Note: the PDK is modified. The flow below ran on IHP SG13G2 with a modified .lib file, in which the cells' delays, pin capacitances and power were randomly rescaled. The results are therefore not those of the original IHP SG13G2. The other PDK files (.lef, .gds, wire RC) are unchanged.

<file path="config.mk">
export PLATFORM = ihp-sg13g2
export DESIGN_NAME = ram_rmw_master
export DESIGN_NICKNAME = d
export VERILOG_FILES = /design/src/rtl/ram_rmw_master.sv
export SDC_FILE = /design/constraint.sdc
export NUM_CORES = 1
export LEC_CHECK = 0
export BUFFER_PORTS_ARGS = -buffer_cell sg13g2_buf_2
export CAP_MARGIN = 20
export CELL_PAD_IN_SITES_DETAIL_PLACEMENT = 1
export CELL_PAD_IN_SITES_GLOBAL_PLACEMENT = 2
export CORE_MARGIN = 18
export CORE_UTILIZATION = 26
export DETAILED_ROUTE_END_ITERATION = 10
export GPL_TIMING_DRIVEN = 0
export LIB_FILES = /design/modified/sg13g2_stdcell_typ_1p20V_25C.lib
export PLACE_DENSITY = 0.87
export SLEW_MARGIN = 20
export SYNTH_ARGS = -nofsm -noshare
export SYNTH_HDL_FRONTEND = slang
export SYNTH_SLANG_ARGS = --single-unit
export TNS_END_PERCENT = 1
</file>
<file path="constraint.sdc">
create_clock -name clk -period 1 [get_ports clk]
set_clock_uncertainty 0.05 [all_clocks]
set_input_delay 0.15 -clock clk [delete_from_list [all_inputs] [get_ports clk]]
set_output_delay 0.15 -clock clk [all_outputs]
set_load 0.05 [all_outputs]
</file>
<file path="src/rtl/ram_rmw_master.sv">
// ram_rmw_master: byte-enabled load/store initiator for one port of a full-word-only block RAM.
// Partial-byte stores are turned into a read followed by a merged full-word write.
module ram_rmw_master #(
  parameter int SCALE = 10
) (
  input  logic             clk,
  input  logic             rst,
  input  logic             req_valid,
  output logic             req_ready,
  input  logic [SCALE-1:0] req_addr,
  input  logic [31:0]      req_wdata,
  input  logic [3:0]       req_be,
  output logic             resp_valid,
  output logic [31:0]      resp_rdata,
  output logic             ram_oe,
  output logic [SCALE-1:0] ram_addr,
  output logic [31:0]      ram_wdata,
  output logic [3:0]       ram_we,
  input  logic [31:0]      ram_rdata
);

  typedef enum logic [1:0] {
    ST_IDLE  = 2'd0,
    ST_MERGE = 2'd1,
    ST_RESP  = 2'd2
  } state_e;

  localparam logic [3:0] BE_NONE = 4'b0000;
  localparam logic [3:0] BE_FULL = 4'b1111;

  function automatic logic be_partial(input logic [3:0] be);
    return (be != BE_NONE) && (be != BE_FULL);
  endfunction

  // Enabled lanes take the new store data, the rest keep the word read back from the RAM.
  function automatic logic [31:0] merge_word(input logic [3:0]  be,
                                             input logic [31:0] new_w,
                                             input logic [31:0] old_w);
    logic [31:0] m;
    m = 32'd0;
    for (int i = 0; i < 4; i++) begin
      if (be[i]) m[8*i +: 8] = new_w[8*i +: 8];
      else       m[8*i +: 8] = old_w[8*i +: 8];
    end
    return m;
  endfunction

  state_e           state_q, state_d;
  logic [SCALE-1:0] a_addr_q, a_addr_d;
  logic [31:0]      a_wdata_q, a_wdata_d;
  logic [3:0]       a_be_q, a_be_d;

  // State register and latched request fields.
  always_ff @(posedge clk or negedge rst) begin
    if (!rst) begin
      state_q   <= ST_IDLE;
      a_addr_q  <= {SCALE{1'b0}};
      a_wdata_q <= 32'd0;
      a_be_q    <= 4'b0000;
    end else begin
      state_q   <= state_d;
      a_addr_q  <= a_addr_d;
      a_wdata_q <= a_wdata_d;
      a_be_q    <= a_be_d;
    end
  end

  // Next-state and request capture.
  always_comb begin
    state_d   = state_q;
    a_addr_d  = a_addr_q;
    a_wdata_d = a_wdata_q;
    a_be_d    = a_be_q;
    case (state_q)
      ST_IDLE: begin
        if (req_valid) begin
          a_addr_d  = req_addr;
          a_wdata_d = req_wdata;
          a_be_d    = req_be;
          state_d   = be_partial(req_be) ? ST_MERGE : ST_RESP;
        end else begin
          state_d   = ST_IDLE;
        end
      end
      ST_MERGE: state_d = ST_RESP;
      ST_RESP:  state_d = ST_IDLE;
      default:  state_d = ST_IDLE;
    endcase
  end

  // Outputs; reset forces everything low combinationally so an aborted merge never writes.
  always_comb begin
    req_ready  = 1'b0;
    resp_valid = 1'b0;
    resp_rdata = 32'd0;
    ram_oe     = 1'b0;
    ram_addr   = {SCALE{1'b0}};
    ram_wdata  = 32'd0;
    ram_we     = BE_NONE;
    if (!rst) begin
      req_ready = 1'b0;
    end else begin
      case (state_q)
        ST_IDLE: begin
          req_ready = 1'b1;
          if (req_valid) begin
            ram_oe    = 1'b1;
            ram_addr  = req_addr;
            ram_wdata = req_wdata;
            ram_we    = (req_be == BE_FULL) ? BE_FULL : BE_NONE;
          end else begin
            ram_oe    = 1'b0;
          end
        end
        ST_MERGE: begin
          ram_oe    = 1'b1;
          ram_addr  = a_addr_q;
          ram_wdata = merge_word(a_be_q, a_wdata_q, ram_rdata);
          ram_we    = BE_FULL;
        end
        ST_RESP: begin
          resp_valid = 1'b1;
          resp_rdata = ram_rdata;
        end
        default: begin
          req_ready = 1'b0;
        end
      endcase
    end
  end

endmodule

</file>
<file path="ihp-sg13g2_excerpts/config.mk">
# Excerpt of ihp-sg13g2/config.mk
# A value set with ?= is a default, which the design's own settings replace.
export DONT_USE_CELLS += \
sg13g2_lgcp_1 \
sg13g2_sighold \
sg13g2_slgcp_1 \
sg13g2_dfrbp_2
export MIN_ROUTING_LAYER    ?= Metal2
export MAX_ROUTING_LAYER    ?= Metal5
</file>
<file path="ihp-sg13g2_excerpts/tech.lef">
# Excerpt of ihp-sg13g2/lef/sg13g2_tech.lef
LAYER Metal2
  TYPE ROUTING ;
  DIRECTION VERTICAL ;
  PITCH 0.48 ;
  WIDTH 0.20 ;
END Metal2
LAYER Metal3
  TYPE ROUTING ;
  DIRECTION HORIZONTAL ;
  PITCH 0.42 ;
  WIDTH 0.20 ;
END Metal3
LAYER Metal4
  TYPE ROUTING ;
  DIRECTION VERTICAL ;
  PITCH 0.48 ;
  WIDTH 0.20 ;
END Metal4
LAYER Metal5
  TYPE ROUTING ;
  DIRECTION HORIZONTAL ;
  PITCH 0.42 ;
  WIDTH 0.20 ;
END Metal5
# Excerpt of ihp-sg13g2/lef/sg13g2_stdcell.lef
SITE CoreSite
  CLASS CORE ;
  SIZE 0.48 BY 3.78 ;
END CoreSite
</file>
<file path="ihp-sg13g2_excerpts/setRC.tcl">
# Excerpt of ihp-sg13g2/setRC.tcl
# kohm/um and pF/um, for estimates until the routed wires are extracted.
set_layer_rc -layer Metal2 -resistance 2.53519E-03 -capacitance 1.69121E-04
set_layer_rc -layer Metal3 -resistance 1.54329E-03 -capacitance 1.82832E-04
set_layer_rc -layer Metal4 -resistance 6.31424E-04 -capacitance 1.66454E-04
set_layer_rc -layer Metal5 -resistance 6.84051E-04 -capacitance 8.57431E-05
set_wire_rc -signal -resistance 2.07259E-03 -capacitance 1.73072E-04
set_wire_rc -clock -resistance 2.48603E-03 -capacitance 1.44812E-04
</file>
<file path="ihp-sg13g2_excerpts/modified/cells.lib">
/* modified .lib: these are not the original PDK's values */
/* An excerpt, not the whole library; the values are the modified ones that the flow read. Cells:
   for some kinds of gate, the type with the most total area after synthesis of run 1. It also
   covers part of the worst setup path after layout of run 1. Delay tables are given for some arcs
   of that path, cut to the rows and columns near its slews and loads. The other tables are samples,
   cut to their first index points. Other cells, attributes and tables are omitted. */
/* /design/modified/sg13g2_stdcell_typ_1p20V_25C.lib (modified) */
library (sg13g2_stdcell_typ_1p20V_25C) {
  delay_model : table_lookup;
  capacitive_load_unit (1,pf);
  leakage_power_unit : "1pW";
  time_unit : "1ns";
  voltage_unit : "1V";
  nom_voltage : 1.2;
  power_lut_template (POWER_7x7ds1) {
    variable_1 : input_transition_time;
    variable_2 : total_output_net_capacitance;
  }
  lu_table_template (TIMING_DELAY_7x7ds1) {
    variable_1 : input_net_transition;
    variable_2 : total_output_net_capacitance;
  }
  power_lut_template (passive_POWER_7x1ds1) {
    variable_1 : input_transition_time;
  }
  cell (sg13g2_a21oi_1) {
    area : 9.072;
    cell_leakage_power : 87.0025;
    pin (Y) {
      direction : "output";
      function : "!((A1*A2)+B1)";
      internal_power () {
        related_pin : "B1";
        rise_power (POWER_7x7ds1) {
          index_1 ("0.0186, 0.0966, 0.174");
          index_2 ("0.001, 0.0234");
          values ( \
            "0.0020284, 0.00243311", \
            "0.00197463, 0.00220801", \
            "0.00211392, 0.00213877" \
          );
        }
      }
    }
    pin (A1) {
      direction : "input";
      capacitance : 0.0020796;
    }
    pin (A2) {
      direction : "input";
      capacitance : 0.00210415;
    }
    pin (B1) {
      direction : "input";
      capacitance : 0.00198602;
    }
  }
  cell (sg13g2_a21oi_2) {
    area : 14.5152;
    pin (Y) {
      direction : "output";
      function : "!((A1*A2)+B1)";
      timing () {
        related_pin : "A1";
        timing_sense : negative_unate;
        timing_type : combinational;
        cell_rise (TIMING_DELAY_7x7ds1) {
          index_1 ("0.0186, 0.0966");
          index_2 ("0.001, 0.0468");
          values ( \
            "0.0567766, 0.237432", \
            "0.0895062, 0.280488" \
          );
        }
      }
    }
    pin (A1) {
      direction : "input";
      capacitance : 0.004011;
    }
    pin (A2) {
      direction : "input";
      capacitance : 0.00419539;
    }
    pin (B1) {
      direction : "input";
      capacitance : 0.00389168;
    }
  }
  cell (sg13g2_and2_1) {
    area : 9.072;
    cell_leakage_power : 92.1987;
    pin (X) {
      direction : "output";
      function : "(A*B)";
      timing () {
        related_pin : "A";
        timing_sense : positive_unate;
        timing_type : combinational;
        cell_rise (TIMING_DELAY_7x7ds1) {
          index_1 ("0.0186, 0.0966, 0.174");
          index_2 ("0.001, 0.0234, 0.039");
          values ( \
            "0.0954684, 0.194518, 0.25745", \
            "0.141822, 0.242273, 0.305096", \
            "0.17224, 0.273881, 0.337029" \
          );
        }
      }
    }
    pin (A) {
      direction : "input";
      capacitance : 0.00188149;
    }
    pin (B) {
      direction : "input";
      capacitance : 0.00187673;
    }
  }
  cell (sg13g2_buf_1) {
    area : 7.2576;
    cell_leakage_power : 94.8726;
    pin (X) {
      direction : "output";
      function : "A";
    }
    pin (A) {
      direction : "input";
      capacitance : 0.00226339;
    }
  }
  cell (sg13g2_buf_16) {
    area : 45.36;
    pin (X) {
      direction : "output";
      function : "A";
      timing () {
        related_pin : "A";
        timing_sense : positive_unate;
        timing_type : combinational;
        cell_rise (TIMING_DELAY_7x7ds1) {
          index_1 ("0.0186, 0.0966");
          index_2 ("0.001, 0.3744");
          values ( \
            "0.0688426, 0.159829", \
            "0.11514, 0.207594" \
          );
        }
      }
    }
    pin (A) {
      direction : "input";
      capacitance : 0.0170499;
    }
  }
  cell (sg13g2_buf_8) {
    area : 23.5872;
    pin (X) {
      direction : "output";
      function : "A";
      timing () {
        related_pin : "A";
        timing_sense : positive_unate;
        timing_type : combinational;
        cell_rise (TIMING_DELAY_7x7ds1) {
          index_1 ("0.0186, 0.0966, 0.174");
          index_2 ("0.001, 0.1872");
          values ( \
            "0.0687206, 0.158315", \
            "0.115225, 0.206265", \
            "0.145479, 0.238935" \
          );
        }
      }
    }
    pin (A) {
      direction : "input";
      capacitance : 0.00856578;
    }
  }
  cell (sg13g2_dfrbpq_1) {
    area : 48.9888;
    cell_leakage_power : 311.415;
    pin (Q) {
      direction : "output";
      function : "IQ";
    }
    pin (CLK) {
      direction : "input";
      capacitance : 0.00276968;
      internal_power () {
        rise_power (passive_POWER_7x1ds1) {
          index_1 ("0.0186, 0.0966, 0.174");
          values ( \
            "0.0102735, 0.00991427, 0.00993882" \
          );
        }
      }
    }
    pin (D) {
      direction : "input";
      capacitance : 0.00141962;
    }
    pin (RESET_B) {
      direction : "input";
      capacitance : 0.00508666;
    }
    ff (IQ,IQN) {
      clear : "RESET_B'";
      clocked_on : "CLK";
      next_state : "D";
    }
  }
  cell (sg13g2_dfrbpq_2) {
    area : 50.8032;
    pin (Q) {
      direction : "output";
      function : "IQ";
      timing () {
        related_pin : "CLK";
        timing_sense : non_unate;
        timing_type : rising_edge;
        cell_fall (TIMING_DELAY_7x7ds1) {
          index_1 ("0.0186, 0.0966");
          index_2 ("0.001, 0.0468, 0.078");
          values ( \
            "0.160124, 0.220002, 0.253659", \
            "0.196198, 0.256007, 0.2897" \
          );
        }
      }
    }
    pin (CLK) {
      direction : "input";
      capacitance : 0.00277906;
    }
    pin (D) {
      direction : "input";
      capacitance : 0.00142328;
    }
    pin (RESET_B) {
      direction : "input";
      capacitance : 0.00513072;
    }
    ff (IQ,IQN) {
      clear : "RESET_B'";
      clocked_on : "CLK";
      next_state : "D";
    }
  }
  cell (sg13g2_inv_1) {
    area : 5.4432;
    cell_leakage_power : 37.1719;
    pin (Y) {
      direction : "output";
      function : "!(A)";
      timing () {
        related_pin : "A";
        timing_sense : negative_unate;
        timing_type : combinational;
        cell_rise (TIMING_DELAY_7x7ds1) {
          index_1 ("0.0186, 0.0966");
          index_2 ("0.001, 0.0234, 0.039");
          values ( \
            "0.0281736, 0.116309, 0.175548", \
            "0.0545718, 0.174509, 0.236109" \
          );
        }
      }
    }
    pin (A) {
      direction : "input";
      capacitance : 0.0029248;
    }
  }
  cell (sg13g2_mux2_1) {
    area : 18.144;
    cell_leakage_power : 189.681;
    pin (X) {
      direction : "output";
      function : "(!S*A0)+(S*A1)";
      timing () {
        related_pin : "A0";
        timing_sense : positive_unate;
        timing_type : combinational;
        cell_rise (TIMING_DELAY_7x7ds1) {
          index_1 ("0.0186, 0.0966");
          index_2 ("0.001, 0.0234, 0.039");
          values ( \
            "0.106535, 0.201764, 0.261622", \
            "0.154424, 0.250102, 0.31009" \
          );
        }
      }
      internal_power () {
        related_pin : "S";
        rise_power (POWER_7x7ds1) {
          index_1 ("0.0186, 0.0966");
          index_2 ("0.001, 0.0234");
          values ( \
            "0.0115275, 0.0120109", \
            "0.0114115, 0.0118703" \
          );
        }
      }
    }
    pin (A0) {
      direction : "input";
      capacitance : 0.002002;
    }
    pin (A1) {
      direction : "input";
      capacitance : 0.00207692;
    }
    pin (S) {
      direction : "input";
      capacitance : 0.00363622;
    }
  }
  cell (sg13g2_nand3_1) {
    area : 9.072;
    cell_leakage_power : 61.9012;
    pin (Y) {
      direction : "output";
      function : "!(A*B*C)";
      timing () {
        related_pin : "B";
        timing_sense : negative_unate;
        timing_type : combinational;
        cell_fall (TIMING_DELAY_7x7ds1) {
          index_1 ("0.0186, 0.0966, 0.174");
          index_2 ("0.001, 0.0234");
          values ( \
            "0.0559805, 0.198075", \
            "0.0832659, 0.234218", \
            "0.101259, 0.267342" \
          );
        }
      }
    }
    pin (A) {
      direction : "input";
      capacitance : 0.00218863;
    }
    pin (B) {
      direction : "input";
      capacitance : 0.00228721;
    }
    pin (C) {
      direction : "input";
      capacitance : 0.00226417;
    }
  }
  cell (sg13g2_nor2_2) {
    area : 10.8864;
    pin (Y) {
      direction : "output";
      function : "!(A+B)";
      timing () {
        related_pin : "A";
        timing_sense : negative_unate;
        timing_type : combinational;
        cell_rise (TIMING_DELAY_7x7ds1) {
          index_1 ("0.0186, 0.0966");
          index_2 ("0.001, 0.0234");
          values ( \
            "0.0445159, 0.120009", \
            "0.0708828, 0.154695" \
          );
        }
      }
    }
    pin (A) {
      direction : "input";
      capacitance : 0.00574529;
    }
    pin (B) {
      direction : "input";
      capacitance : 0.00554828;
    }
  }
  cell (sg13g2_nor2b_2) {
    area : 12.7008;
    cell_leakage_power : 234.363;
    pin (Y) {
      direction : "output";
      function : "!(A+!B_N)";
    }
    pin (A) {
      direction : "input";
      capacitance : 0.00561493;
    }
    pin (B_N) {
      direction : "input";
      capacitance : 0.00265367;
    }
  }
  cell (sg13g2_o21ai_1) {
    area : 9.072;
    cell_leakage_power : 81.0496;
    pin (Y) {
      direction : "output";
      function : "!((A1+A2)*B1)";
      timing () {
        related_pin : "A1";
        timing_sense : negative_unate;
        timing_type : combinational;
        cell_rise (TIMING_DELAY_7x7ds1) {
          index_1 ("0.0186, 0.0966, 0.174");
          index_2 ("0.001, 0.0234");
          values ( \
            "0.082215, 0.275061", \
            "0.117278, 0.314919", \
            "0.140077, 0.349031" \
          );
        }
      }
    }
    pin (A1) {
      direction : "input";
      capacitance : 0.0034727;
    }
    pin (A2) {
      direction : "input";
      capacitance : 0.00344082;
    }
    pin (B1) {
      direction : "input";
      capacitance : 0.00330592;
    }
  }
}
</file>
(results with the modified .lib)
**Use of the excerpt's cells after synthesis of run 1**

Instances and area:

| cell type | count | total area (um2) |
|---|---|---|
| dfrbpq_1 | 48 | 2351.5 |
| mux2_1 | 36 | 653.2 |
| a21oi_1 | 44 | 399.2 |
| nand3_1 | 43 | 390.1 |
| o21ai_1 | 43 | 390.1 |
| and2_1 | 36 | 326.6 |
| inv_1 | 44 | 239.5 |
| buf_1 | 19 | 137.9 |
| buf_8 | 5 | 117.9 |
| nor2b_2 | 1 | 12.7 |
| nor2_2 | 1 | 10.9 |
| other types (7) | 57 | 446.3 |
| total | 377 | 5475.9 |

**Cell delays on the worst setup path of the routed design of run 1**

Extracted parasitics: loads include the wires, and delays are computed at the effective capacitance, not at the whole load.

- Kind: register to output
- Launch clock arrival: 0.2244 ns

Arcs:

| cell type | arc | transitions | input wire delay (ns) | slew at the input (ns) | fanout | load capacitance (pF) | cell delay (ns) |
|---|---|---|---|---|---|---|---|
| dfrbpq_2 | CLK->Q | rise->fall | 0.0000 | 0.0403 | 3 | 0.0179 | 0.1921 |
| nor2_2 | A->Y | fall->rise | 0.0002 | 0.0385 | 2 | 0.0165 | 0.1049 |
| buf_8 | A->X | rise->rise | 0.0002 | 0.0968 | 6 | 0.0471 | 0.1376 |
| buf_16 | A->X | rise->rise | 0.0006 | 0.0472 | 2 | 0.0274 | 0.0922 |
| buf_16 | A->X | rise->rise | 0.0006 | 0.0270 | 8 | 0.0401 | 0.0831 |
| nand3_1 | B->Y | rise->fall | 0.0002 | 0.0294 | 1 | 0.0056 | 0.0893 |
| a21oi_2 | A1->Y | fall->rise | 0.0001 | 0.0883 | 1 | 0.0092 | 0.1202 |
| buf_8 | A->X | rise->rise | 0.0000 | 0.1132 | 4 | 0.0403 | 0.1406 |
| buf_8 | A->X | rise->rise | 0.0009 | 0.0445 | 1 | 0.0217 | 0.0941 |
| buf_16 | A->X | rise->rise | 0.0004 | 0.0308 | 1 | 0.0558 | 0.0891 |

- Arrival time: 1.3720 ns
- Data required time: 0.8000 ns
- Path slack: -0.5720 ns

(results with the modified .lib)
==> results.ini, run 1 <==
[outcome]
outcome=finished, violations left
violations=setup timing

[timing]
timing.final.crit_share_pct=157
rsz0062_at_grt=true
setup_ws_ns=-0.572
hold_viol=0
fmax_mhz=636
maxSlewHeadroom_pct=87.1
worst_pin_slew_ns=0.322
setup_violations=128
holdWs_ns=0.0796
fin_crit_ns=1.57
slew_viol_final=0
drv_fanout=0

[min_path]
holdPathStages=3
hp-class=in -> reg
min_from=req_addr[9]
worstHoldEndpoint=a_addr_q[9]

[critical_path]
ff2ff_path_depth=8
worst_path_max_delay_cell=dfrbpq_2
cp.required_ns=0.80
crit_type=reg -> out
worstPathArrival_ns=1.37
slowest_delay_ns=0.19
r2r_start=state_q[1]
cp_cell_sequence=nor2_2 > buf_8 > buf_16 > buf_16 > nand3_1 > a21oi_2 > buf_8 > buf_8 > buf_16
rr_endpoint=a_addr_q[0]
r2r_slack_ns=-0.31
crit_path_max_fanout=8
critPathLaunchType=register
cp-end-kind=primary output

[logic_synthesis]
synth_common_cells=dfrbpq_1, a21oi_1, inv_1
synth_area_um2=5480
synth_cell_types=18
yosysWarnings=1
synth_area_leaders=dfrbpq_1, mux2_1, a21oi_1
synth_flop_cell=dfrbpq_1
syn_nets=458
ys_seq_elements=48
ys_seq_area_share_pct=42.9
synthCells=377
synth_area_leader_cell=dfrbpq_1
synth.most_common_cell=dfrbpq_1
synth_top_area_share_pct=42.9
syn_area_per_cell_um2=14.5

[die]
core_area_um2=20800
start_util_pct=26.4
ios=162
die_h_um=181
die_area_um2=32800
nWellTaps=0
row_count=38
fp.dieW_um=181

[route]
avgViaCountPerCell=5.50
wl_metal2_um=11500
drc=0
postRouteAntennaNets=0
drt_iter0_drc=169
routed_wirelength_um=20300
wl_metal3_um=8510
first_pass_iters=4
dr_wl_metal4_um=259
wire_per_inst_um=33.4
num_vias=3350

[clocking]
clock_path_buffers=2
cts-root-buf=buf_8
cts.sinks=48
cts-hold-fix-buffers=0
cts_buffers=9
cts-htree-levels=3
clock_latency_ns=0.22
path_clk_slew_ns=0.04
cts_tree=built

[power_and_ir_drop]
p_per_area_nw_per_um2=877
power.total_w=0.00851
ir_drop_mv=9.04
p_leak_nw=633

[placement]
place.gp.congestion=0.554
post-dp-hpwl_um=15600
io_buffers=160

[global_routing]
antenna_found_initial=0
grt_use_total_pct=8.26
grt_max_degree=9
grt_overflow_total=0
grt_pass1_vias=3786
grt_pass1_wl_um=30300

[cells_and_area]
nNetsFinal=685
diodes=0
area_growth_pct=77.2
fill_cells=1412
final_util_pct=46.8
drive_above_1_share_pct=47.8

[flow_run]
maxCapViolCount=0

[cell families (layout without fill, tap and decap cells)]
logic type | after synthesis | count (layout) | synth area share [%]
flip-flops | 48 | 48 | 42.9
AO/OA/AOI/OAI | 87 | 87 | 14.4
AND/OR/NAND/NOR | 129 | 129 | 20.2
multiplexers | 36 | 36 | 11.9
buffers and inverters | 77 | 309 | 10.5
[worst max-delay path: cells and delay by family, from the launching register on]
kind / cells / cell delay (ns)
and+or+nand+nor: 2 / 0.19
buffers and inverters: 6 / 0.63
AOI/OAI and AO/OA: 1 / 0.12
DFF: 1 / 0.19
[repair_timing]
item                       CTS  global route
setup endpoints to repair  129           127
gates resized for setup    298            13
setup buffers               17             2
pin swaps                   65            15
[layout by cell type (no fill, tap or decap)]
cell type	n
buf_4	2
mux2_1	36
nand3_1	43
and2_2	6
nor2_1	1
buf_8	118
nand2_2	15
o21ai_1	43
inv_1	44
nor2b_1	1
nor4_1	1
buf_1	41
nand2_1	29
a21oi_2	42
buf_2	98
and2_1	30
dfrbpq_2	2
buf_16	6
and4_1	1
dfrbpq_1	46
nor2_2	1
nor2b_2	1
a21oi_1	2
[where the power goes]
group	total (W)	internal [W]	switching [W]
Sequential	0.00321	0.00306	0.000156
Clock	0.00154	0.000969	0.000572
Combinational	0.00376	0.00224	0.00152
Total	0.00851	0.00626	0.00225
[worst max path at each step]
stage | from | end | slack (ns)
finish | state_q[1] | ram_we[3] | -0.57
global route | state_q[1] | ram_we[3] | -0.66
CTS | state_q[1] | ram_we[2] | -0.58
detailed placement | rst | resp_rdata[28] | -1.18
global placement | rst | ram_addr[0] | -1.41
floorplan | state_q[0] | ram_we[1] | -0.37
[stage by stage]
step / instances / setup WS, ns / area (um2) / TNS, ns
global placement: 537 / -1.41 / 7000 / -120.36
CTS: 607 / -0.578 / 9630 / -48.12
detailed placement: 575 / -1.18 / 7280 / -103.26
global route: 609 / -0.662 / 9700 / -60.63
finish: 609 / -0.572 / 9700 / -49.20
floorplan: 377 / -0.375 / 5550 / -17.84
[routing by layer]
| layer | global-route usage [%] | share of wire, % |
|---|---|---|
| Metal3 | 12.4 | 42 |
| Metal4 | 0.0954 | 1.3 |
| Metal2 | 21.7 | 57 |
| Metal5 | 0 | 0.0098 |
[final cells by class]
cell class / instances / area (um2) / share of cell area [%]
Timing Repair Buffer: 216 / 3490 / 36.0
Multi-Input combinational cell: 252 / 2840 / 29.2
Sequential cell: 48 / 2360 / 24.3
Inverter: 44 / 240 / 2.47
Clock buffer: 16 / 263 / 2.71
Buffer: 33 / 517 / 5.33
[flip-flops by register name (all words and copies together) (netlist names)]
name	flops
a_addr_q	10
a_be_q	4
a_wdata_q	32
state_q	2
Note: power is estimated with default switching activity, not from simulation.
==> run 2: changes to the inputs <==
Settings changed: CORE_UTILIZATION 26 to 28, PLACE_DENSITY 0.87 to 0.89.
Clock period 1 ns to 1.6 ns, I/O delays scaled along.
(results with the modified .lib)
==> run 2 against run 1 <==
  * The run still ends with setup timing unresolved
  * Clock power fell by 45%
  * Setup slack improved by 0.50 ns
  * Total power fell by 40%
  * First-iteration DRC count fell by 19%
  * Highest routed layer is now Metal4
  * Critical path depth fell by 1
  * Sequential cell count did not move
  * Count of clock-buffer cells in the layout fell by 7
  * Wire length fell by 3.6%
  * Core utilization rose by 3.3 points
  * Non-clock buffer count fell by 3
  * Global-route usage rose by 0.18 points
  * Register-to-register slack improved by 0.43 ns
==> results.ini, run 2 (synthesized netlist as in run 1, its figures left out) <==
[cells_and_area]
stdcell_area_um2=9480
final_util_pct=50.1
layout_common_cells=buf_2, buf_8, dfrbpq_1
seq_area_um2=2360
nNetsFinal=682
largest-register=a_wdata_q
multi_input_area_um2=2770
drive_above_1_share_pct=46.1
diodes=0
fill_cells=1280
area_growth_pct=73.2
reg_top3=a_wdata_q x32, a_addr_q x10, a_be_q x4
final_cells=599
largest_register_ffs=32
final_common_cell=buf_2

[global_routing]
grt_overflow_total=0
grt_use_total_pct=8.44
grt_pass1_wl_um=29100
grt_max_degree=9
grt_pass1_vias=3749
antenna_found_initial=0

[die]
die_h_um=176
fp.dieW_um=176
core_area_um2=18900
start_util_pct=28.9
ios=162
nWellTaps=0
row_count=36
die_area_um2=30900

[placement]
place_inst=575
place.gp.congestion=0.560
io_buffers=160
preCtsSetupSlack_ns=-0.891
placed_cell_area_um2=7210
post-dp-hpwl_um=15100

[critical_path]
worstPathArrival_ns=1.38
crit_type=reg -> out
crit_path_max_fanout=6
r2r_slack_ns=0.12
cp-end-kind=primary output
critPathLaunchType=register
cp.required_ns=1.31

[clocking]
cts.sinks=48
cts_tree=built
clock_latency_ns=0.22
path_clk_slew_ns=0.04
cts-hold-fix-buffers=0
cts-root-buf=buf_8
cts_buffers=9
clock_path_buffers=2
cts-htree-levels=3

[power_and_ir_drop]
p_per_area_nw_per_um2=537
p_leak_nw=543
ir_drop_mv=18.1

[timing]
rsz0062_at_grt=true
drv_fanout=0
fmax_mhz=599
slew_viol_final=0
holdWs_ns=0.179
setup_violations=48
fin_crit_ns=1.67
setup_ws_ns=-0.0694
hold_viol=0
maxSlewHeadroom_pct=87.5
timing.final.crit_share_pct=104
worst_pin_slew_ns=0.313

[route]
routed_wirelength_um=19600
wire_per_inst_um=32.7
first_pass_iters=4
num_vias=3357
postRouteAntennaNets=0
drc=0
drt_iter0_drc=137
avgViaCountPerCell=5.60

[outcome]
violations=setup timing
outcome=finished, violations left

[min_path]
hp-class=in -> reg

[flow_run]
maxCapViolCount=0

-- run 2: stage by stage --
stage	TNS, ns	total power (W)
after floorplan	0	0.00306
after global placement	-67.89	0.00349
after detailed placement	-44.41	0.00360
after CTS	-0.929	0.00496
after global routing	-7.27	0.00531
final	-1.14	0.00509
-- run 2: worst max-delay path: stages (launching register included) --
cell,delay [ns]
dfrbpq_2,0.19
nor2_2,0.10
buf_8,0.13
buf_16,0.09
buf_16,0.08
nand3_1,0.10
a21oi_2,0.19
buf_2,0.16
buf_8,0.11
-- run 2: worst paths after layout --
check	cells after the start	end	from
max	8	ram_we[1]	state_q[1]
min	3	a_wdata_q[4]	req_wdata[4]
max reg2reg	8	a_addr_q[7]	state_q[1]
min reg2reg	2	a_addr_q[8]	a_addr_q[8]
max in group asynchronous	5	a_be_q[1]	rst
min in group asynchronous	2	a_wdata_q[10]	rst
-- run 2: routing by layer --
metal	track usage, %	part of all wire (%)	wire (um)
Metal2	21.5	57	11200
Metal3	13.2	42	8310
Metal4	0	0.64	125
Metal5	0	0	0
-- run 2: area by class of cell --
type	instances	share of cell area, %
Multi-Input combinational cell	252	29.2
Timing Repair Buffer	213	35.7
Clock buffer	9	2.24
Sequential cell	48	24.8
Buffer	33	5.40
Inverter	44	2.58
-- run 2: report_power, final --
part	switching (W)	internal, W
clock	0.000312	0.000540
sequential	0.0000915	0.00191
combinational	0.000919	0.00132
-- run 2: repair_timing --
action	CTS	global route
setup buffers	14	2
pin swaps	30	25
gates resized for setup	233	56
setup endpoints to repair	81	81
cloned	0	0
==> run 3: changes to the inputs <==
Settings changed: RECOVER_POWER from default to 50.
(results with the modified .lib)
==> run 3 against run 2 <==
  * The run still ends with setup timing unresolved
  * Hold slack about the same
  * Cell count unchanged
  * Maximum frequency down 1.4%
  * Sequential share of layout area up 0.10 points
  * Setup slack worse by 0.024 ns
  * Sequential power about the same
  * First-iteration DRC count up 8.0%
  * Sequential cell count unchanged
  * Largest cell class unchanged
  * Highest routed layer unchanged
==> results.ini, run 3 (synthesized netlist as in run 1, its figures left out) <==
[route]
postRouteAntennaNets=0
avgViaCountPerCell=5.61
drc=0
first_pass_iters=4
routed_wirelength_um=19600
wire_per_inst_um=32.7
drt_iter0_drc=148
num_vias=3363

[clocking]
cts.sinks=48
cts-htree-levels=3
clock_path_buffers=2
cts-hold-fix-buffers=0
cts_tree=built
clock_latency_ns=0.22
cts_buffers=9
path_clk_slew_ns=0.04
cts-root-buf=buf_8

[cells_and_area]
largest_register_ffs=32
final_common_cell=buf_2
area_growth_pct=72.5
reg_top3=a_wdata_q x32, a_addr_q x10, a_be_q x4
final_util_pct=49.9
drive_above_1_share_pct=45.9
nNetsFinal=682
largest-register=a_wdata_q
diodes=0
layout_common_cells=buf_2, buf_8, dfrbpq_1
fill_cells=1283

[global_routing]
antenna_found_initial=0
grt_pass1_vias=3749
grt_pass1_wl_um=29100
grt_max_degree=9
grt_overflow_total=0
grt_use_total_pct=8.44

[placement]
place.gp.congestion=0.560
io_buffers=160
post-dp-hpwl_um=15100

[critical_path]
crit_type=in -> out
worst_path_max_delay_cell=and2_1
cp.required_ns=1.31
worstPathArrival_ns=1.40
crit_top_cell=buf_16
cp-end-kind=primary output
critPathLaunchType=input pin
crit_path_max_fanout=8
cp_cell_sequence=buf_16 > buf_16 > buf_1 > nor2b_2 > and2_1 > buf_8 > buf_16 > buf_16 > and2_1 > buf_8
slowest_delay_ns=0.16

[die]
die_h_um=176
fp.dieW_um=176
start_util_pct=28.9
nWellTaps=0
die_area_um2=30900
row_count=36
ios=162
core_area_um2=18900

[power_and_ir_drop]
ir_drop_mv=18.1
internal_power_w=0.00376
swShare_pct=26.0
p_comb_share_pct=43.8
switching_power_w=0.00132
sequentialPowerShare_pct=39.4
p_leak_nw=544
p_per_area_nw_per_um2=538
clkPwrFrac_pct=16.8

[outcome]
violations=setup timing
outcome=finished, violations left

[timing]
timing.final.crit_share_pct=106
fmax_mhz=591
drv_fanout=0
setup_violations=53
slew_viol_final=0
fin_crit_ns=1.69
holdWs_ns=0.179
hold_viol=0
rsz0062_at_grt=true
worst_pin_slew_ns=0.315
setup_ws_ns=-0.0929
maxSlewHeadroom_pct=87.4

[flow_run]
maxCapViolCount=0

[min_path]
hp-class=in -> reg

-- run 3: layout make-up --
type	instances	area (um2)	area share, %
Multi-Input combinational cell	252	2770	29.3
Clock buffer	9	212	2.25
Sequential cell	48	2360	24.9
Buffer	33	512	5.42
Timing Repair Buffer	213	3350	35.5
Inverter	44	245	2.59
-- run 3: final timing paths --
check                           slack, ns  cells after the start             to    startpoint
worst max-delay path                -0.09                     10  resp_rdata[3]           rst
worst min-delay path                 0.18                      3   a_wdata_q[4]  req_wdata[4]
worst max register to register       0.13                      8    a_addr_q[7]    state_q[1]
worst min register to register       0.27                      2    a_addr_q[2]   a_addr_q[2]
max in group asynchronous            0.31                      5      a_be_q[1]           rst
min in group asynchronous            0.30                      2  a_wdata_q[10]           rst
-- run 3: power groups by stage --
stage / sequential [W] / clock, W / combinational (W)
6_report: 0.00200 / 0.000852 / 0.00223
5_1_grt: 0.00203 / 0.000914 / 0.00236
4_1_cts: 0.00200 / 0.000875 / 0.00209
3_5_place_dp: 0.00202 / 0 / 0.00158
3_3_place_gp: 0.00201 / 0 / 0.00148
2_1_floorplan: 0.00199 / 0 / 0.00107
-- run 3: stage by stage --
step                      power (W)  area [um2]  std cells  setup TNS [ns]  setup WS (ns)
after CTS                   0.00496        9080        597          -0.929        -0.0419
final                       0.00508        9450        599           -2.19        -0.0929
after floorplan             0.00306        5480        377               0         0.0359
after global routing        0.00530        9450        599           -8.18         -0.178
after detailed placement    0.00360        7210        575          -44.41         -0.891
after global placement      0.00349        6930        537          -67.89         -0.933
-- run 3: critical path, delay by kind of cell --
family | cells | cell delay (ns)
buf+inv | 7 | 0.71
simple gates | 3 | 0.46
-- run 3: layer usage --
metal | vias to the layer above | wire [um] | global-route usage, %
Metal1 | 1733 | - | -
Metal2 | 1605 | 11100 | 21.5
Metal3 | 25 | 8310 | 13.2
Metal4 | 0 | 110 | 0
Metal5 | - | 0 | 0
-- run 3: repair_timing --
item	CTS	global route
gates resized for setup	233	56
setup buffers	14	2
pin swaps	30	25
setup endpoints to repair	81	81
